This design was run with modified .lib files in place of the original ASAP7 PDK's. Gate delays, capacitances and power were changed (see the excerpt below), so these are not the results of the original ASAP7. The PDK's .lef, .gds and wire RC files are unchanged.

File: src/rtl/systolic_os_sequencer_pkg.sv
// Shared definitions for the output-stationary systolic sequencer.
// Holds the operation codes driven onto operation_signal_in, the sequencer
// state encoding, and small integer helpers used for tile sizing.
package npu_seq_pkg;

  localparam logic [2:0] OP_IDLE  = 3'b000;
  localparam logic [2:0] OP_FLOW  = 3'b100;
  localparam logic [2:0] OP_DRAIN = 3'b110;

  typedef enum logic [2:0] {IDLE, FLOW, SKEW, DRAIN, STORE} state_t;

  function automatic int unsigned min_u(input int unsigned a, input int unsigned b);
    return (a < b) ? a : b;
  endfunction

  function automatic int unsigned ceil_div(input int unsigned a, input int unsigned b);
    return (a + b - 1) / b;
  endfunction

endpackage

File: src/rtl/systolic_os_sequencer_if.sv
// Bundle between the command register block, the sequencer and systolic_system.
// master: command/array side (drives start, abort, M, K, N; observes status
//         and the array control sequence).
// slave : the sequencer itself.
interface systolic_os_sequencer_if #(
  parameter int unsigned ARRAY_N    = 16,
  parameter int unsigned ARRAY_M    = 16,
  parameter int unsigned ADDR_WIDTH = 10,
  parameter int unsigned DIM_WIDTH  = 16
);
  localparam int unsigned RW = $clog2(ARRAY_N) + 1;
  localparam int unsigned CW = $clog2(ARRAY_M) + 1;

  logic                  start;
  logic                  abort;
  logic [DIM_WIDTH-1:0]  M;
  logic [DIM_WIDTH-1:0]  K;
  logic [DIM_WIDTH-1:0]  N;
  logic                  busy;
  logic                  done;
  logic                  err;
  logic                  a_buf_on;
  logic                  w_buf_on;
  logic                  mode;
  logic [2:0]            operation_signal_in;
  logic [ADDR_WIDTH-1:0] a_base_addr;
  logic [ADDR_WIDTH-1:0] w_base_addr;
  logic [ADDR_WIDTH-1:0] o_base_addr;
  logic [RW-1:0]         a_num_rows;
  logic [CW-1:0]         w_num_cols;
  logic                  o_ag_o_on;

  modport master (
    output start, abort, M, K, N,
    input  busy, done, err, a_buf_on, w_buf_on, mode, operation_signal_in,
           a_base_addr, w_base_addr, o_base_addr, a_num_rows, w_num_cols, o_ag_o_on
  );

  modport slave (
    input  start, abort, M, K, N,
    output busy, done, err, a_buf_on, w_buf_on, mode, operation_signal_in,
           a_base_addr, w_base_addr, o_base_addr, a_num_rows, w_num_cols, o_ag_o_on
  );
endinterface

File: src/rtl/systolic_os_sequencer_tile.sv
// os_tile_counter: walks the output tiles (column tile first, then row tile)
// and keeps per-tile sizes and buffer base addresses in registers.
// Ports: clk, reset_n (async, active-low); load (start of a job, samples
// m_in/n_in), advance (step to next tile), clear (return to idle values);
// k = latched reduction length; rows/cols = current tile size;
// a_base/w_base/o_base = base addresses; last_tile = current tile is final.
module os_tile_counter
  import npu_seq_pkg::*;
#(
  parameter int unsigned ARRAY_N    = 16,
  parameter int unsigned ARRAY_M    = 16,
  parameter int unsigned ADDR_WIDTH = 10,
  parameter int unsigned DIM_WIDTH  = 16,
  parameter int unsigned RW         = $clog2(ARRAY_N) + 1,
  parameter int unsigned CW         = $clog2(ARRAY_M) + 1
) (
  input  logic                  clk,
  input  logic                  reset_n,
  input  logic                  load,
  input  logic                  advance,
  input  logic                  clear,
  input  logic [DIM_WIDTH-1:0]  m_in,
  input  logic [DIM_WIDTH-1:0]  n_in,
  input  logic [DIM_WIDTH-1:0]  k,
  output logic [RW-1:0]         rows,
  output logic [CW-1:0]         cols,
  output logic [ADDR_WIDTH-1:0] a_base,
  output logic [ADDR_WIDTH-1:0] w_base,
  output logic [ADDR_WIDTH-1:0] o_base,
  output logic                  last_tile
);

  logic [DIM_WIDTH-1:0] row_tile, col_tile, tile_idx;
  logic [DIM_WIDTH-1:0] last_row, last_col;
  // Remaining rows/cols from the current tile origin to the matrix edge.
  logic [DIM_WIDTH-1:0] row_rem, col_rem, n_lat;

  assign last_tile = (row_tile == last_row) && (col_tile == last_col);

  always_ff @(posedge clk or negedge reset_n) begin
    if (!reset_n) begin
      {row_tile, col_tile, tile_idx, last_row, last_col, row_rem, col_rem, n_lat} <= '0;
      {rows, cols, a_base, w_base, o_base} <= '0;
    end else if (clear) begin
      {row_tile, col_tile, tile_idx, last_row, last_col, row_rem, col_rem, n_lat} <= '0;
      {rows, cols, a_base, w_base, o_base} <= '0;
    end else if (load) begin
      row_tile <= '0;
      col_tile <= '0;
      tile_idx <= '0;
      last_row <= DIM_WIDTH'(ceil_div(32'(m_in), ARRAY_N) - 1);
      last_col <= DIM_WIDTH'(ceil_div(32'(n_in), ARRAY_M) - 1);
      row_rem  <= m_in;
      col_rem  <= n_in;
      n_lat    <= n_in;
      rows     <= RW'(min_u(ARRAY_N, 32'(m_in)));
      cols     <= CW'(min_u(ARRAY_M, 32'(n_in)));
      a_base   <= '0;
      w_base   <= '0;
      o_base   <= '0;
    end else if (advance) begin
      tile_idx <= tile_idx + DIM_WIDTH'(1);
      o_base   <= ADDR_WIDTH'((32'(tile_idx) + 32'd1) * ARRAY_N);
      if (col_tile != last_col) begin
        col_tile <= col_tile + DIM_WIDTH'(1);
        col_rem  <= col_rem - DIM_WIDTH'(ARRAY_M);
        w_base   <= w_base + ADDR_WIDTH'(k);
        cols     <= CW'(min_u(ARRAY_M, 32'(col_rem) - ARRAY_M));
      end else begin
        // Column wrap: restart the column walk and move down one row tile.
        col_tile <= '0;
        col_rem  <= n_lat;
        w_base   <= '0;
        cols     <= CW'(min_u(ARRAY_M, 32'(n_lat)));
        row_tile <= row_tile + DIM_WIDTH'(1);
        row_rem  <= row_rem - DIM_WIDTH'(ARRAY_N);
        a_base   <= a_base + ADDR_WIDTH'(k);
        rows     <= RW'(min_u(ARRAY_N, 32'(row_rem) - ARRAY_N));
      end
    end
  end

endmodule

File: src/rtl/systolic_os_sequencer.sv
// systolic_os_sequencer: control sequencer for systolic_system in
// output-stationary mode. From start/M/K/N it tiles the MxN output and, per
// tile, plays FLOW (K) -> SKEW (rows+cols-1) -> DRAIN (ARRAY_N-rows-1, may be
// empty) -> STORE (rows+1) with no bubbles between phases.
// Ports: clk, reset_n (async, active-low); bus (slave modport) carrying the
// command inputs, status (busy/done/err) and array controls, all registered.
module systolic_os_sequencer
  import npu_seq_pkg::*;
#(
  parameter int unsigned ARRAY_N    = 16,
  parameter int unsigned ARRAY_M    = 16,
  parameter int unsigned ADDR_WIDTH = 10,
  parameter int unsigned DIM_WIDTH  = 16
) (
  input  logic                    clk,
  input  logic                    reset_n,
  systolic_os_sequencer_if.slave  bus
);

  localparam int unsigned RW    = $clog2(ARRAY_N) + 1;
  localparam int unsigned CW    = $clog2(ARRAY_M) + 1;
  localparam int unsigned CNT_W = DIM_WIDTH + 1;

  state_t               state, state_nx;
  logic [CNT_W-1:0]     cnt, cnt_nx;
  logic [DIM_WIDTH-1:0] k_lat;
  logic                 load, advance, clear;
  logic                 busy_nx, done_nx, err_nx, buf_on_nx, ag_on_nx;
  logic [2:0]           op_nx;
  logic [RW-1:0]        rows;
  logic [CW-1:0]        cols;
  logic                 last_tile;
  logic [CNT_W-1:0]     skew_len, drain_len;

  os_tile_counter #(
    .ARRAY_N(ARRAY_N), .ARRAY_M(ARRAY_M), .ADDR_WIDTH(ADDR_WIDTH), .DIM_WIDTH(DIM_WIDTH)
  ) u_tile (
    .clk(clk), .reset_n(reset_n), .load(load), .advance(advance), .clear(clear),
    .m_in(bus.M), .n_in(bus.N), .k(k_lat),
    .rows(rows), .cols(cols),
    .a_base(bus.a_base_addr), .w_base(bus.w_base_addr), .o_base(bus.o_base_addr),
    .last_tile(last_tile)
  );

  assign bus.a_num_rows = rows;
  assign bus.w_num_cols = cols;
  assign bus.mode       = 1'b1;

  assign skew_len  = CNT_W'(rows) + CNT_W'(cols) - CNT_W'(1);
  // Partial-height tiles need the remaining array rows flushed before STORE.
  assign drain_len = (CNT_W'(rows) + CNT_W'(1) < CNT_W'(ARRAY_N))
                   ? CNT_W'(ARRAY_N) - CNT_W'(rows) - CNT_W'(1) : '0;

  always_comb begin
    state_nx = state;
    cnt_nx   = cnt;
    load     = 1'b0;
    advance  = 1'b0;
    clear    = 1'b0;
    done_nx  = 1'b0;
    err_nx   = 1'b0;
    if (state == IDLE) begin
      if (bus.start && !bus.abort) begin
        if (bus.M == '0 || bus.K == '0 || bus.N == '0) begin
          err_nx = 1'b1;
        end else begin
          state_nx = FLOW;
          cnt_nx   = CNT_W'(bus.K) - CNT_W'(1);
          load     = 1'b1;
        end
      end
    end else if (bus.abort) begin
      state_nx = IDLE;
      cnt_nx   = '0;
      clear    = 1'b1;
    end else if (cnt != '0) begin
      cnt_nx = cnt - CNT_W'(1);
    end else begin
      // Phase counter expired: reload for the following phase.
      unique case (state)
        FLOW: begin
          state_nx = SKEW;
          cnt_nx   = skew_len - CNT_W'(1);
        end
        SKEW: begin
          if (drain_len != '0) begin
            state_nx = DRAIN;
            cnt_nx   = drain_len - CNT_W'(1);
          end else begin
            state_nx = STORE;
            cnt_nx   = CNT_W'(rows);
          end
        end
        DRAIN: begin
          state_nx = STORE;
          cnt_nx   = CNT_W'(rows);
        end
        STORE: begin
          if (last_tile) begin
            state_nx = IDLE;
            cnt_nx   = '0;
            done_nx  = 1'b1;
            clear    = 1'b1;
          end else begin
            state_nx = FLOW;
            cnt_nx   = CNT_W'(k_lat) - CNT_W'(1);
            advance  = 1'b1;
          end
        end
        default: begin
          state_nx = IDLE;
          cnt_nx   = '0;
        end
      endcase
    end

    buf_on_nx = 1'b0;
    ag_on_nx  = 1'b0;
    op_nx     = OP_IDLE;
    unique case (state_nx)
      FLOW:    begin buf_on_nx = 1'b1; op_nx = OP_FLOW; end
      SKEW:    op_nx = OP_FLOW;
      DRAIN:   op_nx = OP_DRAIN;
      STORE:   begin ag_on_nx = 1'b1; op_nx = OP_DRAIN; end
      default: op_nx = OP_IDLE;
    endcase
    busy_nx = (state_nx != IDLE);
  end

  always_ff @(posedge clk or negedge reset_n) begin
    if (!reset_n) begin
      state                   <= IDLE;
      cnt                     <= '0;
      k_lat                   <= '0;
      bus.busy                <= 1'b0;
      bus.done                <= 1'b0;
      bus.err                 <= 1'b0;
      bus.a_buf_on            <= 1'b0;
      bus.w_buf_on            <= 1'b0;
      bus.o_ag_o_on           <= 1'b0;
      bus.operation_signal_in <= OP_IDLE;
    end else begin
      state                   <= state_nx;
      cnt                     <= cnt_nx;
      if (load) k_lat         <= bus.K;
      bus.busy                <= busy_nx;
      bus.done                <= done_nx;
      bus.err                 <= err_nx;
      bus.a_buf_on            <= buf_on_nx;
      bus.w_buf_on            <= buf_on_nx;
      bus.o_ag_o_on           <= ag_on_nx;
      bus.operation_signal_in <= op_nx;
    end
  end

endmodule

File: src/flat_wrapper.sv
// flat-port wrapper written by rule: the top's interface ports become plain ports
module systolic_os_sequencer_flat import npu_seq_pkg::*;
#(
  parameter int unsigned ARRAY_N    = 16,
  parameter int unsigned ARRAY_M    = 16,
  parameter int unsigned ADDR_WIDTH = 10,
  parameter int unsigned DIM_WIDTH  = 16
)
  (clk, reset_n, bus_start, bus_abort, bus_M, bus_K, bus_N, bus_busy, bus_done, bus_err, bus_a_buf_on, bus_w_buf_on, bus_mode, bus_operation_signal_in, bus_a_base_addr, bus_w_base_addr, bus_o_base_addr, bus_a_num_rows, bus_w_num_cols, bus_o_ag_o_on);
  systolic_os_sequencer_if #(.ARRAY_N(ARRAY_N), .ARRAY_M(ARRAY_M), .ADDR_WIDTH(ADDR_WIDTH), .DIM_WIDTH(DIM_WIDTH)) bus_i ();
  input  logic clk;
  input  logic reset_n;
  input wire logic [$bits(bus_i.start)-1:0] bus_start;
  input wire logic [$bits(bus_i.abort)-1:0] bus_abort;
  input wire logic [$bits(bus_i.M)-1:0] bus_M;
  input wire logic [$bits(bus_i.K)-1:0] bus_K;
  input wire logic [$bits(bus_i.N)-1:0] bus_N;
  output wire logic [$bits(bus_i.busy)-1:0] bus_busy;
  output wire logic [$bits(bus_i.done)-1:0] bus_done;
  output wire logic [$bits(bus_i.err)-1:0] bus_err;
  output wire logic [$bits(bus_i.a_buf_on)-1:0] bus_a_buf_on;
  output wire logic [$bits(bus_i.w_buf_on)-1:0] bus_w_buf_on;
  output wire logic [$bits(bus_i.mode)-1:0] bus_mode;
  output wire logic [$bits(bus_i.operation_signal_in)-1:0] bus_operation_signal_in;
  output wire logic [$bits(bus_i.a_base_addr)-1:0] bus_a_base_addr;
  output wire logic [$bits(bus_i.w_base_addr)-1:0] bus_w_base_addr;
  output wire logic [$bits(bus_i.o_base_addr)-1:0] bus_o_base_addr;
  output wire logic [$bits(bus_i.a_num_rows)-1:0] bus_a_num_rows;
  output wire logic [$bits(bus_i.w_num_cols)-1:0] bus_w_num_cols;
  output wire logic [$bits(bus_i.o_ag_o_on)-1:0] bus_o_ag_o_on;
  assign bus_i.start = bus_start;
  assign bus_i.abort = bus_abort;
  assign bus_i.M = bus_M;
  assign bus_i.K = bus_K;
  assign bus_i.N = bus_N;
  assign bus_busy = bus_i.busy;
  assign bus_done = bus_i.done;
  assign bus_err = bus_i.err;
  assign bus_a_buf_on = bus_i.a_buf_on;
  assign bus_w_buf_on = bus_i.w_buf_on;
  assign bus_mode = bus_i.mode;
  assign bus_operation_signal_in = bus_i.operation_signal_in;
  assign bus_a_base_addr = bus_i.a_base_addr;
  assign bus_w_base_addr = bus_i.w_base_addr;
  assign bus_o_base_addr = bus_i.o_base_addr;
  assign bus_a_num_rows = bus_i.a_num_rows;
  assign bus_w_num_cols = bus_i.w_num_cols;
  assign bus_o_ag_o_on = bus_i.o_ag_o_on;
  systolic_os_sequencer #(.ARRAY_N(ARRAY_N), .ARRAY_M(ARRAY_M), .ADDR_WIDTH(ADDR_WIDTH), .DIM_WIDTH(DIM_WIDTH)) u_core (.clk(clk), .reset_n(reset_n), .bus(bus_i));
endmodule
File: config.mk
export PLATFORM = asap7
export DESIGN_NAME = systolic_os_sequencer_flat
export DESIGN_NICKNAME = d
export VERILOG_FILES = /design/src/rtl/systolic_os_sequencer_pkg.sv /design/src/rtl/systolic_os_sequencer_if.sv /design/src/rtl/systolic_os_sequencer_tile.sv /design/src/rtl/systolic_os_sequencer.sv /design/src/flat_wrapper.sv
export SDC_FILE = /design/constraint.sdc
export NUM_CORES = 1
export LEC_CHECK = 0
export BUFFER_PORTS_ARGS = -buffer_cell BUFx2_ASAP7_75t_R
export CORE_MARGIN = 2
export CORE_UTILIZATION = 56
export CORNER = TC
export DETAILED_ROUTE_END_ITERATION = 10
export PLACE_DENSITY = 0.87
export REMOVE_ABC_BUFFERS = 1
export SLEW_MARGIN = 15
export SYNTH_ARGS = -nofsm -noshare
export SYNTH_HDL_FRONTEND = slang
export SYNTH_HIERARCHICAL = 1
export SYNTH_MINIMUM_KEEP_SIZE = 0
export SYNTH_SLANG_ARGS = --single-unit
export TC_NLDM_LIB_FILES = /design/modified/asap7sc7p5t_AO_RVT_TT_nldm_211120.lib /design/modified/asap7sc7p5t_INVBUF_RVT_TT_nldm_220122.lib /design/modified/asap7sc7p5t_OA_RVT_TT_nldm_211120.lib /design/modified/asap7sc7p5t_SIMPLE_RVT_TT_nldm_211120.lib /design/modified/asap7sc7p5t_SEQ_RVT_TT_nldm_220123.lib
File: constraint.sdc
# times in ps, capacitances in fF
create_clock -name clk -period 430 [get_ports clk]
set_input_delay 21.5 -clock clk [delete_from_list [all_inputs] [get_ports clk]]
set_output_delay 21.5 -clock clk [all_outputs]
set_load 1 [all_outputs]
File: asap7_excerpts/config.mk
# Some lines of asap7/config.mk
# The design's config.mk overrides what is set with ?=.
export DONT_USE_CELLS          = *x1p*_ASAP7* *xp*_ASAP7*
export DONT_USE_CELLS          += SDF* ICG*
export MIN_ROUTING_LAYER       ?= M2
export MIN_CLK_ROUTING_LAYER   ?= M4
export MAX_ROUTING_LAYER       ?= M7
File: asap7_excerpts/tech.lef
# Some lines of asap7/lef/asap7_tech_1x_201209.lef
LAYER M2
  TYPE ROUTING ;
  DIRECTION HORIZONTAL ;
  WIDTH 0.018 ;
  PITCH 0.045 0.036 ;
END M2
LAYER M3
  TYPE ROUTING ;
  DIRECTION VERTICAL ;
  PITCH 0.036 ;
  WIDTH 0.018 ;
END M3
LAYER M4
  TYPE ROUTING ;
  DIRECTION HORIZONTAL ;
  PITCH 0.048 ;
  WIDTH 0.024 ;
END M4
LAYER M5
  TYPE ROUTING ;
  DIRECTION VERTICAL ;
  PITCH 0.048 ;
  WIDTH 0.024 ;
END M5
LAYER M6
  TYPE ROUTING ;
  DIRECTION HORIZONTAL ;
  PITCH 0.064 ;
  WIDTH 0.032 ;
END M6
LAYER M7
  TYPE ROUTING ;
  DIRECTION VERTICAL ;
  PITCH 0.064 ;
  WIDTH 0.032 ;
  TYPE ROUTING ;
  DIRECTION VERTICAL ;
END M7
# Some lines of asap7/lef/asap7sc7p5t_28_R_1x_220121a.lef
SITE asap7sc7p5t
  CLASS CORE ;
  SIZE 0.054 BY 0.270 ;
END asap7sc7p5t
File: asap7_excerpts/setRC.tcl
# Some lines of asap7/setRC.tcl
# Resistance in kohm and capacitance in fF, per um of wire. Final timing uses extracted values instead.
set_layer_rc -layer M2 -resistance 4.62311E-02 -capacitance 1.84542E-01
set_layer_rc -layer M3 -resistance 3.63251E-02 -capacitance 1.53955E-01
set_layer_rc -layer M4 -resistance 2.03083E-02 -capacitance 1.89434E-01
set_layer_rc -layer M5 -resistance 1.93005E-02 -capacitance 1.71593E-01
set_layer_rc -layer M6 -resistance 1.18619E-02 -capacitance 1.76146E-01
set_layer_rc -layer M7 -resistance 1.25311E-02 -capacitance 1.47030E-01
set_wire_rc -signal -resistance 3.23151E-02 -capacitance 1.73323E-01
set_wire_rc -clock -resistance 5.13971E-02 -capacitance 1.44549E-01
File: asap7_excerpts/modified/cells.lib
/* Modified .lib (not the original ASAP7 values) */
/* An excerpt, not the whole library; the values are the modified ones that the flow read. Cells:
   for some kinds of gate, the type with the most total area after synthesis (run 1). It also covers
   part of the worst setup path after synthesis (run 1). Some of that path's arcs have their delay
   table, with only the index points near the path's slews and loads. Of an arc's conditions, only
   those that set its delay on the path are kept. The other tables are samples, cut to their first
   index points. All files have the units and conditions of the first. Other cells, attributes and
   tables are omitted. */
/* /design/modified/asap7sc7p5t_AO_RVT_TT_nldm_211120.lib (modified) */
library (asap7sc7p5t_AO_RVT_TT_nldm_211120) {
  delay_model : table_lookup;
  capacitive_load_unit (1,ff);
  leakage_power_unit : "1pW";
  time_unit : "1ps";
  voltage_unit : "1V";
  input_threshold_pct_fall : 50;
  input_threshold_pct_rise : 50;
  nom_voltage : 0.7;
  output_threshold_pct_fall : 50;
  output_threshold_pct_rise : 50;
  slew_lower_threshold_pct_fall : 10;
  slew_lower_threshold_pct_rise : 10;
  slew_upper_threshold_pct_fall : 90;
  slew_upper_threshold_pct_rise : 90;
  lu_table_template (delay_template_7x7_x1) {
    variable_1 : input_net_transition;
    variable_2 : total_output_net_capacitance;
  }
  cell (AO21x1_ASAP7_75t_R) {
    area : 0.08748;
    leakage_power () {
      value : 296.053;
    }
    pin (Y) {
      direction : output;
      function : "(A1 * A2) + (B)";
      timing () {
        related_pin : "A1";
        timing_sense : positive_unate;
        timing_type : combinational;
        cell_rise (delay_template_7x7_x1) {
          index_1 ("5, 10");
          index_2 ("0.72, 1.44");
          values ( \
            "10.2654, 12.2802", \
            "10.9475, 12.9613" \
          );
        }
      }
    }
    pin (A1) {
      direction : input;
      capacitance : 0.633868;
    }
    pin (A2) {
      direction : input;
      capacitance : 0.649823;
    }
    pin (B) {
      direction : input;
      capacitance : 0.65064;
    }
  }
}
/* /design/modified/asap7sc7p5t_INVBUF_RVT_TT_nldm_220122.lib (modified) */
library (asap7sc7p5t_INVBUF_RVT_TT_nldm_211120) {
  lu_table_template (delay_template_7x7_x1) {
    variable_1 : input_net_transition;
    variable_2 : total_output_net_capacitance;
  }
  cell (BUFx2_ASAP7_75t_R) {
    area : 0.0729;
    leakage_power () {
      value : 200.546;
    }
    pin (Y) {
      direction : output;
      function : "A";
      timing () {
        related_pin : "A";
        timing_sense : positive_unate;
        timing_type : combinational;
        cell_rise (delay_template_7x7_x1) {
          index_1 ("5, 10, 20, 40");
          index_2 ("2.88, 5.76, 11.52");
          values ( \
            "16.1908, 20.9678, 30.1131", \
            "17.5564, 22.4209, 31.5118", \
            "20.1569, 24.9127, 34.0015", \
            "24.5216, 29.3271, 38.4548" \
          );
        }
      }
    }
    pin (A) {
      direction : input;
      capacitance : 0.464823;
    }
  }
  cell (INVx1_ASAP7_75t_R) {
    area : 0.04374;
    leakage_power () {
      value : 64.9717;
    }
    pin (Y) {
      direction : output;
      function : "!A";
      timing () {
        related_pin : "A";
        timing_sense : negative_unate;
        timing_type : combinational;
        cell_rise (delay_template_7x7_x1) {
          index_1 ("5, 10");
          index_2 ("0.72, 1.44, 2.88");
          values ( \
            "4.42058, 6.2984, 9.96832", \
            "5.56759, 7.43418, 11.0803" \
          );
        }
      }
    }
    pin (A) {
      direction : input;
      capacitance : 0.557935;
    }
  }
}
/* /design/modified/asap7sc7p5t_OA_RVT_TT_nldm_211120.lib (modified) */
library (asap7sc7p5t_OA_RVT_TT_nldm_211120) {
  lu_table_template (delay_template_7x7_x1) {
    variable_1 : input_net_transition;
    variable_2 : total_output_net_capacitance;
  }
  power_lut_template (power_template_7x7_x1) {
    variable_1 : input_transition_time;
    variable_2 : total_output_net_capacitance;
  }
  cell (OA21x2_ASAP7_75t_R) {
    area : 0.10206;
    pin (Y) {
      direction : output;
      function : "(A1 * B) + (A2 * B)";
      timing () {
        related_pin : "A2";
        timing_sense : positive_unate;
        timing_type : combinational;
        cell_rise (delay_template_7x7_x1) {
          index_1 ("5, 10, 20");
          index_2 ("1.44, 2.88");
          values ( \
            "14.7519, 17.3961", \
            "15.8104, 18.4555", \
            "18.0587, 20.728" \
          );
        }
      }
    }
    pin (A1) {
      direction : input;
      capacitance : 0.610152;
    }
    pin (A2) {
      direction : input;
      capacitance : 0.64338;
    }
    pin (B) {
      direction : input;
      capacitance : 0.629919;
    }
  }
  cell (OAI21x1_ASAP7_75t_R) {
    area : 0.11664;
    leakage_power () {
      value : 303.984;
    }
    pin (Y) {
      direction : output;
      function : "(!A1 * !A2) + (!B)";
      internal_power () {
        related_pin : "B";
        when : "(!A1 * A2)";
        rise_power (power_template_7x7_x1) {
          index_1 ("5, 10");
          index_2 ("0.72, 1.44, 2.88");
          values ( \
            "0.584828, 0.591109, 0.601202", \
            "0.567793, 0.579169, 0.583304" \
          );
        }
      }
    }
    pin (A1) {
      direction : input;
      capacitance : 1.22364;
    }
    pin (A2) {
      direction : input;
      capacitance : 1.04775;
    }
    pin (B) {
      direction : input;
      capacitance : 1.37576;
    }
  }
}
/* /design/modified/asap7sc7p5t_SIMPLE_RVT_TT_nldm_211120.lib (modified) */
library (asap7sc7p5t_SIMPLE_RVT_TT_nldm_211120) {
  lu_table_template (delay_template_7x7_x1) {
    variable_1 : input_net_transition;
    variable_2 : total_output_net_capacitance;
  }
  power_lut_template (power_template_7x7_x1) {
    variable_1 : input_transition_time;
    variable_2 : total_output_net_capacitance;
  }
  cell (AND2x2_ASAP7_75t_R) {
    area : 0.08748;
    pin (Y) {
      direction : output;
      function : "(A * B)";
      timing () {
        related_pin : "B";
        timing_sense : positive_unate;
        timing_type : combinational;
        cell_fall (delay_template_7x7_x1) {
          index_1 ("10, 20, 40");
          index_2 ("1.44, 2.88, 5.76, 11.52");
          values ( \
            "20.077, 23.0952, 28.2314, 37.6497", \
            "23.6413, 26.64, 31.7903, 41.1634", \
            "29.9076, 33.0104, 38.1448, 47.5925" \
          );
        }
      }
    }
    pin (A) {
      direction : input;
      capacitance : 0.546158;
    }
    pin (B) {
      direction : input;
      capacitance : 0.594744;
    }
  }
  cell (AND3x1_ASAP7_75t_R) {
    area : 0.08748;
    leakage_power () {
      value : 224.695;
    }
    pin (Y) {
      direction : output;
      function : "(A * B * C)";
    }
    pin (A) {
      direction : input;
      capacitance : 0.666423;
    }
    pin (B) {
      direction : input;
      capacitance : 0.624907;
    }
    pin (C) {
      direction : input;
      capacitance : 0.624088;
    }
  }
  cell (MAJx2_ASAP7_75t_R) {
    area : 0.13122;
    leakage_power () {
      value : 239.902;
    }
    pin (Y) {
      direction : output;
      function : "(A * B) + (A * C) + (B * C)";
      timing () {
        related_pin : "A";
        timing_sense : positive_unate;
        timing_type : combinational;
        cell_rise (delay_template_7x7_x1) {
          index_1 ("5, 10");
          index_2 ("1.44, 2.88, 5.76");
          values ( \
            "23.1149, 27.2166, 34.1809", \
            "24.6884, 28.7819, 35.7458" \
          );
        }
      }
    }
    pin (A) {
      direction : input;
      capacitance : 0.53188;
    }
    pin (B) {
      direction : input;
      capacitance : 1.00366;
    }
    pin (C) {
      direction : input;
      capacitance : 0.853519;
    }
  }
  cell (NAND2x1_ASAP7_75t_R) {
    area : 0.08748;
    leakage_power () {
      value : 219.878;
    }
    pin (Y) {
      direction : output;
      function : "(!A) + (!B)";
      timing () {
        related_pin : "B";
        timing_sense : negative_unate;
        timing_type : combinational;
        cell_rise (delay_template_7x7_x1) {
          index_1 ("5, 10, 20");
          index_2 ("0.72, 1.44");
          values ( \
            "8.58738, 11.7123", \
            "10.3652, 13.432", \
            "13.5746, 17.1155" \
          );
        }
      }
    }
    pin (A) {
      direction : input;
      capacitance : 1.12881;
    }
    pin (B) {
      direction : input;
      capacitance : 1.12898;
    }
  }
  cell (NOR2x1_ASAP7_75t_R) {
    area : 0.08748;
    leakage_power () {
      value : 188.744;
    }
    pin (Y) {
      direction : output;
      function : "(!A * !B)";
      timing () {
        related_pin : "A";
        timing_sense : negative_unate;
        timing_type : combinational;
        cell_fall (delay_template_7x7_x1) {
          index_1 ("10, 20, 40");
          index_2 ("1.44, 2.88, 5.76");
          values ( \
            "9.06451, 12.4005, 19.0695", \
            "11.4988, 14.908, 21.4645", \
            "15.3929, 19.6455, 26.4492" \
          );
        }
      }
    }
    pin (A) {
      direction : input;
      capacitance : 0.931265;
    }
    pin (B) {
      direction : input;
      capacitance : 0.945977;
    }
  }
  cell (OR3x1_ASAP7_75t_R) {
    area : 0.08748;
    leakage_power () {
      value : 118.544;
    }
    pin (Y) {
      direction : output;
      function : "(A) + (B) + (C)";
      timing () {
        related_pin : "C";
        timing_sense : positive_unate;
        timing_type : combinational;
        cell_fall (delay_template_7x7_x1) {
          index_1 ("5, 10, 20, 40");
          index_2 ("0.72, 1.44, 2.88, 5.76");
          values ( \
            "19.0132, 21.4443, 25.4846, 32.4836", \
            "19.7703, 22.2161, 26.2623, 33.2408", \
            "21.1905, 23.6329, 27.6623, 34.6636", \
            "23.6983, 26.1648, 30.2221, 37.2036" \
          );
        }
      }
    }
    pin (A) {
      direction : input;
      capacitance : 0.567849;
    }
    pin (B) {
      direction : input;
      capacitance : 0.53094;
    }
    pin (C) {
      direction : input;
      capacitance : 0.531214;
    }
  }
  cell (TIEHIx1_ASAP7_75t_R) {
    area : 0.04374;
    leakage_power () {
      value : 1.59584;
    }
    pin (H) {
      direction : output;
      function : "1";
    }
  }
  cell (XNOR2x2_ASAP7_75t_R) {
    area : 0.16038;
    leakage_power () {
      value : 293.306;
    }
    pin (Y) {
      direction : output;
      function : "(A * B) + (!A * !B)";
      timing () {
        related_pin : "A";
        timing_sense : negative_unate;
        timing_type : combinational;
        when : "!B";
        cell_rise (delay_template_7x7_x1) {
          index_1 ("40, 80, 160");
          index_2 ("1.44, 2.88");
          values ( \
            "26.2028, 28.5568", \
            "30.2625, 32.6083", \
            "35.8505, 38.2029" \
          );
        }
      }
      internal_power () {
        related_pin : "B";
        when : "!A";
        rise_power (power_template_7x7_x1) {
          index_1 ("5, 10");
          index_2 ("1.44, 2.88");
          values ( \
            "0.925516, 0.94033", \
            "0.918033, 0.932233" \
          );
        }
      }
    }
    pin (A) {
      direction : input;
      capacitance : 0.826757;
    }
    pin (B) {
      direction : input;
      capacitance : 0.799296;
    }
  }
}
/* /design/modified/asap7sc7p5t_SEQ_RVT_TT_nldm_220123.lib (modified) */
library (asap7sc7p5t_SEQ_RVT_TT_nldm_220123) {
  lu_table_template (delay_template_7x7) {
    variable_1 : input_net_transition;
    variable_2 : total_output_net_capacitance;
  }
  power_lut_template (passive_power_template_7x1) {
    variable_1 : input_transition_time;
  }
  cell (DFFASRHQNx1_ASAP7_75t_R) {
    area : 0.37908;
    leakage_power () {
      value : 704.074;
    }
    pin (QN) {
      direction : output;
      function : "IQN";
      timing () {
        related_pin : "CLK";
        timing_sense : non_unate;
        timing_type : rising_edge;
        cell_fall (delay_template_7x7) {
          index_1 ("5, 10");
          index_2 ("2.88, 5.76");
          values ( \
            "68.5604, 82.2582", \
            "70.3243, 84.022" \
          );
        }
      }
    }
    pin (CLK) {
      direction : input;
      capacitance : 0.541592;
      internal_power () {
        when : "(!D * !RESETN * !SETN * !QN)";
        rise_power (passive_power_template_7x1) {
          index_1 ("5, 10");
          values ( \
            "0.408531, 0.404085" \
          );
        }
      }
    }
    pin (D) {
      direction : input;
      capacitance : 0.657164;
    }
    pin (RESETN) {
      direction : input;
      capacitance : 0.865554;
    }
    pin (SETN) {
      direction : input;
      capacitance : 1.26296;
    }
    ff (IQN,IQNN) {
      clear : "!SETN";
      clocked_on : "CLK";
      next_state : "!D";
      preset : "!RESETN";
    }
  }
}
# results with the modified .lib
Word level (Yosys, flattened, before mapping)
Index checks and enable logic that the tools add are counted.

Input bits: 52. Output and inout bits: 50. Flip-flop bits (word level): 212.

Equal/unequal tests: 14. Multiplexer cells: 87. $add $sub $neg: 26. $lt $le $gt $ge: 6. Reductions and logical operators: 18.

Operators by type and width (number): 16-bit two-way mux (25); 17-bit two-way mux (8); 10-bit two-way mux (11); 17-bit by 1-bit subtractor with 17-bit output, second input constant (5); 17-bit case mux with 4 select lines (1); 5-bit two-way mux (13); 5-bit by 32-bit < comparator with 1-bit output, first input constant (2); 16-bit by 1-bit adder with 16-bit output, second input constant (3); 16-bit logical NOT (3); 5-bit by 16-bit < comparator with 1-bit output, first input constant (3); 17-bit by 1-bit subtractor with 18-bit output, second input constant (2); 16-bit by 5-bit adder with 17-bit output, second input constant (2); 17-bit nonzero test (2); 16-bit by 1-bit subtractor with 17-bit output, second input constant (2); 16-bit by 5-bit subtractor with 17-bit output, second input constant (2); 16-bit == test (2); 16-bit by 1-bit subtractor with 16-bit output, second input constant (2); 16-bit by 5-bit subtractor with 16-bit output, second input constant (2); 1-bit two-way mux (21); 10-bit adder (2); 3-bit two-way mux (6); 17-bit by 5-bit < comparator with 1-bit output, second input constant (1); 16-bit inequality test (1); 3-bit by 2-bit == test with 1-bit output, second input constant (4); other kinds (18) (26).

Longest topological paths before layout
Gate-level depths: netlist (run 1).

Depth in word-level cells: 12. Mapped depth: 18. Depth with buffers taken out: 16.

Hierarchy
The synthesis (run 1) kept the hierarchy.

By module, submodules not included: os_tile_counter (area each 139.983 µm², times used 1, cells each 983); systolic_os_sequencer (area each 56.760 µm², times used 1, cells each 446).

Least setup slack after synthesis (run 1)
No wires, ideal clock.

Kind: register to register. From: register u_core.u_tile.col_tile[5]. To: register u_core.u_tile.col_tile[7]. Data arrival time: 474.0 ps. Buffers on the path: 2. Required time: 408.5 ps. Cell stages (with the launch flop): 16. Slack: -65.5 ps. Clock period less this slack: 495.5 ps. Cell sequence: DFFASRHQNx1 -> XNOR2x2 -> AND4x2 -> AND4x2 -> BUFx2 -> AND4x1 -> AND4x1 -> OA21x2 -> BUFx2 -> NOR2x1 -> AND2x2 -> OR4x2 -> OR3x1 -> OR3x1 -> NAND2x1 -> AND3x1.

Longest elaborated chain between the ends: 8.

Ends and longest elaborated chain: from (decl) (RTL line systolic_os_sequencer_tile.sv:33) `logic [DIM_WIDTH-1:0] row_tile, col_tile, tile_idx;`; from (signal assigned) (RTL line systolic_os_sequencer_tile.sv:65) `col_tile <= col_tile + DIM_WIDTH'(1);`; 16-bit == test (*) (RTL line systolic_os_sequencer_tile.sv:38) `assign last_tile = (row_tile == last_row) && (col_tile == last_col);`; 1-bit logical AND (*) (RTL line systolic_os_sequencer_tile.sv:38); net u_core.last_tile (RTL line systolic_os_sequencer.sv:32) `logic last_tile;`; 1-bit two-way mux (*) (RTL line systolic_os_sequencer.sv:99) `if (last_tile) begin`; 1-bit two-way mux (*) (RTL line systolic_os_sequencer.sv:80) `unique case (state)`; 1-bit two-way mux (*) (RTL line systolic_os_sequencer.sv:76) `end else if (cnt != '0) begin`; 1-bit two-way mux (*) (RTL line systolic_os_sequencer.sv:72) `end else if (bus.abort) begin`; 1-bit two-way mux (*) (RTL line systolic_os_sequencer.sv:62) `if (state == IDLE) begin`; net u_core.clear (RTL line systolic_os_sequencer.sv:27) `logic load, advance, clear;`; 3-bit nonzero test (no line) / 16-bit two-way mux (equally long branches).

Mark *: on every way through the listed nets, which the timed path passes. The rest lies on a longest branch. The select of a mux whose other input is x is not followed. A chain may end at the register's enable or synchronous reset.

Worst setup path in the final report (run 1)
From: register u_core.u_tile.last_col[3]. To: register u_core.u_tile.col_tile[7].

Longest elaborated chain between the ends: 8.

Ends and longest elaborated chain: from (decl) (RTL line systolic_os_sequencer_tile.sv:34) `logic [DIM_WIDTH-1:0] last_row, last_col;`; from (signal assigned) (RTL line systolic_os_sequencer_tile.sv:52) `last_col <= DIM_WIDTH'(ceil_div(32'(n_in), ARRAY_M) - 1);`; 16-bit == test (*) (RTL line systolic_os_sequencer_tile.sv:38); 1-bit logical AND (*) (RTL line systolic_os_sequencer_tile.sv:38); net u_core.last_tile (RTL line systolic_os_sequencer.sv:32); 1-bit two-way mux (*) (RTL line systolic_os_sequencer.sv:99); 1-bit two-way mux (*) (RTL line systolic_os_sequencer.sv:80); 1-bit two-way mux (*) (RTL line systolic_os_sequencer.sv:76); 1-bit two-way mux (*) (RTL line systolic_os_sequencer.sv:72); 1-bit two-way mux (*) (RTL line systolic_os_sequencer.sv:62); net u_core.clear (RTL line systolic_os_sequencer.sv:27); 3-bit nonzero test (no line) / 16-bit two-way mux (equally long branches).

Marks and branches as above.

Use of the excerpt's cells after synthesis (run 1)
Instances and area: DFFASRHQNx1 (number 185, area 70.130 µm²); XNOR2x2 (number 83, area 13.312 µm²); OAI21x1 (number 64, area 7.465 µm²); NAND2x1 (number 83, area 7.261 µm²); AO21x1 (number 80, area 6.998 µm²); INVx1 (number 152, area 6.648 µm²); OA21x2 (number 61, area 6.226 µm²); BUFx2 (number 85, area 6.196 µm²); AND3x1 (number 68, area 5.949 µm²); AND2x2 (number 66, area 5.774 µm²); OR3x1 (number 53, area 4.636 µm²); NOR2x1 (number 26, area 2.274 µm²); MAJx2 (number 10, area 1.312 µm²); TIEHIx1 (number 2, area 0.087 µm²); types not in the excerpt (40) (number 411, area 52.473 µm²); all cells (number 1429, area 196.743 µm²).

Worst setup path after synthesis (run 1), arc by arc
No wires, ideal clock.

Kind: register to register. Clock arrival at the launching flip-flop: 0.0 ps.

Arc by arc: DFFASRHQNx1 (timing arc CLK to QN, transitions rise to fall, input slew 0.0 ps, fanout 5, output load 3.95 fF, arc delay 71.9 ps); XNOR2x2 (timing arc A to Y, transitions fall to rise, input slew 45.8 ps, fanout 1, output load 0.62 fF, arc delay 25.5 ps); AND4x2 (timing arc C to Y, transitions rise to rise, input slew 7.0 ps, fanout 2, output load 1.74 fF, arc delay 35.7 ps); AND4x2 (timing arc A to Y, transitions rise to rise, input slew 17.7 ps, fanout 4, output load 1.93 fF, arc delay 36.2 ps); BUFx2 (timing arc A to Y, transitions rise to rise, input slew 18.5 ps, fanout 10, output load 7.01 fF, arc delay 26.5 ps); AND4x1 (timing arc A to Y, transitions rise to rise, input slew 27.1 ps, fanout 4, output load 2.23 fF, arc delay 38.8 ps); AND4x1 (timing arc B to Y, transitions rise to rise, input slew 26.8 ps, fanout 1, output load 0.64 fF, arc delay 31.3 ps); OA21x2 (timing arc A2 to Y, transitions rise to rise, input slew 13.7 ps, fanout 1, output load 0.46 fF, arc delay 14.9 ps); BUFx2 (timing arc A to Y, transitions rise to rise, input slew 5.9 ps, fanout 7, output load 4.03 fF, arc delay 18.4 ps); NOR2x1 (timing arc A to Y, transitions rise to fall, input slew 17.0 ps, fanout 8, output load 4.24 fF, arc delay 17.3 ps); AND2x2 (timing arc B to Y, transitions fall to fall, input slew 24.2 ps, fanout 9, output load 5.21 fF, arc delay 32.1 ps); OR4x2 (timing arc D to Y, transitions fall to fall, input slew 21.5 ps, fanout 4, output load 3.01 fF, arc delay 36.5 ps); OR3x1 (timing arc C to Y, transitions fall to fall, input slew 15.8 ps, fanout 5, output load 3.51 fF, arc delay 28.6 ps); OR3x1 (timing arc C to Y, transitions fall to fall, input slew 20.8 ps, fanout 2, output load 1.74 fF, arc delay 24.6 ps); NAND2x1 (timing arc B to Y, transitions fall to rise, input slew 13.3 ps, fanout 1, output load 0.62 fF, arc delay 11.0 ps); AND3x1 (timing arc C to Y, transitions rise to rise, input slew 19.6 ps, fanout 1, output load 0.66 fF, arc delay 24.9 ps).

Data arrival time: 474.0 ps. Required time: 408.5 ps. Slack: -65.5 ps.

# results with the modified .lib
==> results.md, run 1 <==
* Status: finished, final reports clean
* Die Y at 22.7 um
* Synth area leader: DFFASRHQNx1
* Initial Util at 0.574
* Tcrit/Tclk final at 0.995
* Worst-path clk slew at 16 ps
* Fill cell count at about 1500
* Utilization after layout at 0.675
* Port-buffer cells at 95
* Share of the synthesized area in the top cell type at 0.356
* Antenna cell count at 0
* Total track usage at 0.111
* Root Buffer: BUFx4
* # rows at just under 70
* Std-Cell Core Area at 343 um^2
* Clock buffer depth at 2
* Post-route ant nets at 0
* Layout cell share with drive strength beyond 1 at 0.380
* Place WS at 0.111 ps
* M2 Use GR at 0.251
* CP Data Required Time at between 400 and 500 ps
* Area Overhead vs Synth at 17.6%
* First-pass GRT wire length at 7.47 mm
* Top cells by area, synth: DFFASRHQNx1, XNOR2x2, OAI21x1
* Final setup viols at 0
* Final nets at about 1900
* Pre-antenna DRT Iters at 4
* Overall routed net length at 4.86 mm
* Synth Flop Type: DFFASRHQNx1
* Hold crit path type: input pin to flip-flop
* Top cell types by occurrence after synthesis: DFFASRHQNx1, INVx1, BUFx2
* Post-synth ARST share at 1.00
* Routed length per instance at 2.44 um
* Crit path max fanout at 4
* Max_cap viols at 0
* Leak pwr at 321 nW
* Num CTS Buffers at 17
* M3 Use GR at 0.235
* Rel. slew slack at 0.484
* Vias in the first global route at 14100
* # IOs at between 100 and 150
* Synth warnings at 34
* Fmax at 2340 MHz
* Final min period at roughly 430 ps
* Syn Inst Count at 1429
* DR iter-0 viols at 487
* Synthesized area at ~200 um^2
* Vias per cell at 7.96
* Slew Viols, Final at 0
* Via Count at ~16000
* Busiest grt layer: M2
* Buf/Inv on CP at 0
* Clock sinks at 185
* Top delay family on crit path: simple AND/OR/NAND/NOR gates
* #FFs+latches synth at 185
* Fin Clk Skew at ~5.7 ps
* Crit end category: flip-flop
* Die Area at slightly above 500 um^2
* Post-route DRC at 0
* Critical-path cell list: XNOR2x1 > AND4x2 > AND4x2 > AND4x1 > AND4x1 > OA21x2 > NOR2x1 > AND2x2 > OR4x2 > OR3x2 > OR3x1 > NAND2x1 > AND3x1
* Max VDD drop at between 6 and 7 mV
* Max incr delay on CP at 70 ps
* Sequential area share after synthesis at 0.356
* Slew @ Worst Pin at approximately 170 ps
* CTS H-tree lvls at 4
* PD cells at ~18000 nW/um^2
* Post-DP HPWL at 3.47 mm
* Final hold violations at 0
* Syn_area_per_cell at 0.138 um^2
* Worst-Skew Late Latency at 67 ps
* Most common cell in the netlist: DFFASRHQNx1
* Crit Path Category: flip-flop to flip-flop
* WP data arrival at between 400 and 500 ps
* RePlAce Congestion at 0.613
* Largest net degree at the start of global routing at slightly above 70
* Count of different cell masters after synthesis at 54
* Worst-path cell with the longest stage delay: DFFASRHQNx1
* CP Launch Type: flip-flop
* TritonCTS clock tree: built
* Setup WS post-layout at 2.11 ps
* M4 usage at 0.0315
* Die width at approximately 23 um
* Congestion Overflow GR at 0
[state kept, by name, summed over array words and instances, names as in the netlist, 13 cells and up]
| register | cells |
|---|---|
| u_core/cnt | 17 |
| u_core/u_tile/col_tile | 16 |
| u_core/k_lat | 16 |
| u_core/u_tile/col_rem | 16 |
| u_core/u_tile/row_tile | 16 |
| u_core/u_tile/row_rem | 16 |
| u_core/u_tile/last_col | 13 |
| u_core/u_tile/last_row | 13 |
| u_core/u_tile/n_lat | 16 |
[tightest hold or removal path: stages]
cell,delay [ps]
BUFx2,12
BUFx2,18
AND2x2,21
AO21x1,11
[cell families (layout without fill, tap and decap cells)]
logic type      count (synthesis)  count (layout)  share of synthesized area
xor+xnor                      121             121                     0.0990
compound gates                400             400                      0.240
simple gates                  452             452                      0.219
fa+ha+maj                      13              13                    0.00978
flops                         185             185                      0.356
other cells                     4             191                   0.000889
buf+inv                       254             491                     0.0744
[worst paths after layout]
path | end | from | cells past startpoint | slack (ps)
min in group asynchronous | u_core/u_tile/col_tile[0] | reset_n | 5 | 9
hold reg to reg | u_core/u_tile/cols[2] | u_core/u_tile/cols[2] | 1 | 53
setup / recovery | u_core/u_tile/col_tile[7] | u_core/u_tile/last_col[3] | 13 | 2
max in group asynchronous | u_core/u_tile/row_rem[6] | reset_n | 5 | 351
hold / removal | u_core/k_lat[6] | bus_K[6] | 4 | 3
setup reg to reg | u_core/u_tile/col_tile[7] | u_core/u_tile/last_col[3] | 13 | 2
[area by class of cell]
class                      instances  area (um^2)  area share
inverter                         154         6.78      0.0293
sequential                       185         70.1       0.303
clock buffer                      17         3.37      0.0146
tie                              191         8.35      0.0361
multi-input combinational        986          112       0.483
tap                              136         3.97      0.0171
timing repair buffer             306         24.4       0.105
clock inverter                    14         2.64      0.0114
[placed cells by master, fill, tap and decap left out, types with 4 or more instances in the layout]
cell,instances
AOI22x1,13
NAND3x1,7
NAND2x1,83
XNOR2x1,4
AO221x1,31
AND5x1,11
OR2x2,33
OR3x1,52
MAJx2,10
OR4x1,30
OAI22x1,19
INVx1,152
AO22x1,16
AND3x1,68
BUFx3,80
AO32x1,14
AOI21x1,24
AND2x2,66
AOI211x1,15
AND4x1,35
TIEHIx1,186
XOR2x2,33
OA222x2,4
OR5x1,20
DFFASRHQNx1,185
AO21x1,80
TIELOx1,5
BUFx6f,10
XNOR2x2,83
OAI21x1,64
BUFx10,17
BUFx2,213
OA211x2,47
NOR2x1,26
OA21x2,61
[metrics by stage]
step           instance area (um^2)  hold slack (ps)  TNS (ps)  total power, mW  instances
2_1_floorplan                   197          -0.0862    -10103             3.27       1516
3_3_place_gp                    216             34.2         0             3.65       1827
3_5_place_dp                    216             36.2         0             3.68       1827
4_1_cts                         230           0.0529         0             4.17       1973
5_1_grt                         231            0.188     -11.0             4.32       1989
6_report                        231             3.15         0             4.23       1989
[report_power, final]
group	switching [mW]	internal (mW)	leakage, nW	total, mW
clock	0.228	0.241	9.66	0.469
sequential	0.169	1.03	71.9	1.20
combinational	1.04	1.52	240	2.56
total	1.44	2.79	321	4.23
[timing repair]
item,CTS,global route
hold buffers,114,5
endpoints found under the setup margin,1,15
pin swaps,0,5
endpoints found under the hold margin,147,5
setup buffers,1,11
resized for setup,0,3
[layer usage]
metal	routed length (um)	vias up
M7	0	-
M6	2	0
M1	-	5672
M5	132	2
M4	723	136
M3	2500	1470
M2	1510	8548
(Power assumes the default switching activity.)
==> run 2, diff against run 1 <==
==> constraint.sdc (replaced) <==
# times in ps, capacitances in fF
create_clock -name clk -period 430 [get_ports clk]
set_input_delay 86 -clock clk [delete_from_list [all_inputs] [get_ports clk]]
set_output_delay 86 -clock clk [all_outputs]
set_load 1 [all_outputs]
# results with the modified .lib
==> results.md, run 2 (synthesized netlist as in run 1, its figures left out) <==
* Overall routed net length at 4.61 mm (-5.2%)
* Most frequent cells in the layout: TIEHIx1, DFFASRHQNx1, INVx1
* Worst-path cell with the longest stage delay: DFFASRHQNx1
* Num CTS Buffers at 17 (unchanged)
* Via Count at 15100 (-4.4%)
* Total track usage at 0.106 (-0.00496)
* Die Y at 22.7 um (unchanged)
* Clock sinks at 185 (unchanged)
* Port-buffer cells at 95 (unchanged)
* Initial Util at 0.574 (unchanged)
* DP Area at 216 um^2 (about the same)
* WP data arrival at 471 ps (-3 ps)
* Finished Layout Cells at 1864 (-6.3%)
* Antenna cell count at 0 (unchanged)
* Leak pwr at 307 nW (-4.5%)
* Max FFs per register at 17 (unchanged)
* Congestion Overflow GR at 0 (unchanged)
* Worst-Skew Late Latency at 67 ps (about the same)
* Status: finished, final reports clean
* Slew @ Worst Pin at 159 ps (-5.83 ps)
* Final min period at 425 ps (-2.91 ps)
* PD cells at 18700 nW/um^2 (+2.0%)
* # rows at 68 (unchanged)
* CP Launch Type: flip-flop
* Final setup viols at 0 (unchanged)
* RSZ-0062 raised after global routing: no
* Placed Cells at 1829 (+0.11%)
* First-pass GRT wire length at 7.16 mm (-4.1%)
* TritonCTS clock tree: built
* Post-DP HPWL at 3.48 mm (+0.29%)
* Worst-path clk slew at 18 ps (+2 ps)
* Clock buffer depth at 2 (unchanged)
* Final nets at 1771 (-6.6%)
* Critical-path cell list: XNOR2x1 > AND4x1 > AND4x2 > AND4x1 > BUFx3 > INVx1 > AND4x1 > AND2x2 > AND5x2 > NOR2x2 > BUFx4f > AO221x1 > OA21x2
* Root Buffer: BUFx4
* # IOs at 102 (unchanged)
* Fmax at 2350 MHz (+0.68%)
* Largest Register: u_core/cnt
* Aggregate negative setup slack at 0 ps (unchanged)
* Fin Clk Skew at 6.27 ps (+0.538 ps)
* Pre-antenna DRT Iters at 4 (unchanged)
* Std-Cell Core Area at 343 um^2 (unchanged)
* Max incr delay on CP at 72 ps (+2 ps)
* Vias per cell at 8.12 (+2.0%)
* Area Overhead vs Synth at 13.0%
* Rel. slew slack at 0.502 (+0.0182)
* Tcrit/Tclk final at 0.988 (-0.00676)
* Post-route ant nets at 0 (unchanged)
* CP Data Required Time at 476 ps (about the same)
* Max_cap viols at 0 (unchanged)
* Die Area at 517 um^2 (unchanged)
* CP dominant cell by count: AND4x1
* Slew Viols, Final at 0 (unchanged)
* Reg-to-Reg Start: u_core/u_tile/col_tile[10]
* Buf/Inv on CP at 3 (+3)
* Worst reg2reg path depth at 13 (unchanged)
* Max VDD drop at 6.27 mV (-5.6%)
* Post-route DRC at 0 (unchanged)
* RePlAce Congestion at 0.614 (+0.13%)
* Largest net degree at the start of global routing at 55 (-23%)
* Vias in the first global route at 13500 (-4.2%)
* R2r endpoint: u_core/u_tile/col_rem[3]
* CP Launch Point: u_core/u_tile/col_tile[10]
* Commonest non-fill, non-tap cell in the layout: TIEHIx1
* Hold crit path type: input pin to asynchronous set/reset pin
* Final hold violations at 0 (unchanged)
* Non-Filler Cell Area, Final at 222 um^2 (-4.0%)
* Routed length per instance at 2.47 um (+1.1%)
* Crit path max fanout at 23 (+19)
* Crit end category: flip-flop
* Top delay family on crit path: simple AND/OR/NAND/NOR gates
* Reg-to-reg slack, setup at 5 ps (+3 ps)
* DR iter-0 viols at 530 (+8.8%)
* Crit Path Category: flip-flop to flip-flop
* Die width at 22.7 um (unchanged)
* Layout cell share with drive strength beyond 1 at 0.336 (-0.0448)
* CTS H-tree lvls at 4 (unchanged)
## run 2: cell count changes in the layout (fill, tap and decap cells not counted), sizes merged
cell,change
BUF,-124
CKINVDC,+1
INV,-2
## run 2: stage by stage
step | setup WS (ps) | utilization | hold WS (ps) | power (mW)
final | 5.02 | 0.648 | 27.2 | 4.15
after detailed placement | 7.28 | 0.628 | 54.5 | 3.66
after global placement | 14.1 | 0.628 | 54.0 | 3.63
after global routing | 0.237 | 0.648 | 22.4 | 4.24
after floorplan | -200 | - | 52.3 | 3.27
after CTS | 7.31 | 0.647 | 29.0 | 4.12
## run 2: where the power goes
| group | internal, mW | switching [mW] | leakage [nW] |
|---|---|---|---|
| sequential | 1.03 | 0.169 | 71.9 |
| combinational | 1.46 | 1.02 | 225 |
| clock | 0.245 | 0.224 | 9.79 |
## run 2: worst max path at each step
| stage | to | slack, ps | cells after the start |
|---|---|---|---|
| final | u_core/u_tile/col_rem[3] | 5 | 13 |
| after global routing | u_core/u_tile/col_rem[2] | 0.2 | 13 |
| after CTS | u_core/u_tile/col_tile[7] | 7 | 13 |
| after detailed placement | u_core/u_tile/col_tile[7] | 7 | 13 |
| after global placement | u_core/u_tile/w_base[9] | 14 | 13 |
| after floorplan | u_core/u_tile/a_base[9] | -200 | 11 |
## run 2: layer usage
layer	vias to the layer above	GRT usage	routed length, um
M1	5422	-	-
M2	8273	0.241	1480
M3	1330	0.227	2390
M4	109	0.0301	647
M5	2	0.0171	89
M6	0	0	0
M7	-	0	0
## run 2: area by class of cell
cell class                 instances  area [um^2]
tie                              191         8.35
inverter                         154         6.78
fill                            1649          121
sequential                       185         70.1
tap                              136         3.97
clock inverter                    13         2.81
multi-input combinational        986          112
clock buffer                      18         3.46
timing repair buffer             181         14.9
## run 2: what timing repair did
| item | in CTS | in global routing |
|---|---|---|
| setup buffers | 0 | 4 |
| resized for setup | 0 | 2 |
| endpoints found under the setup margin | 0 | 17 |
| hold buffers | 0 | 0 |
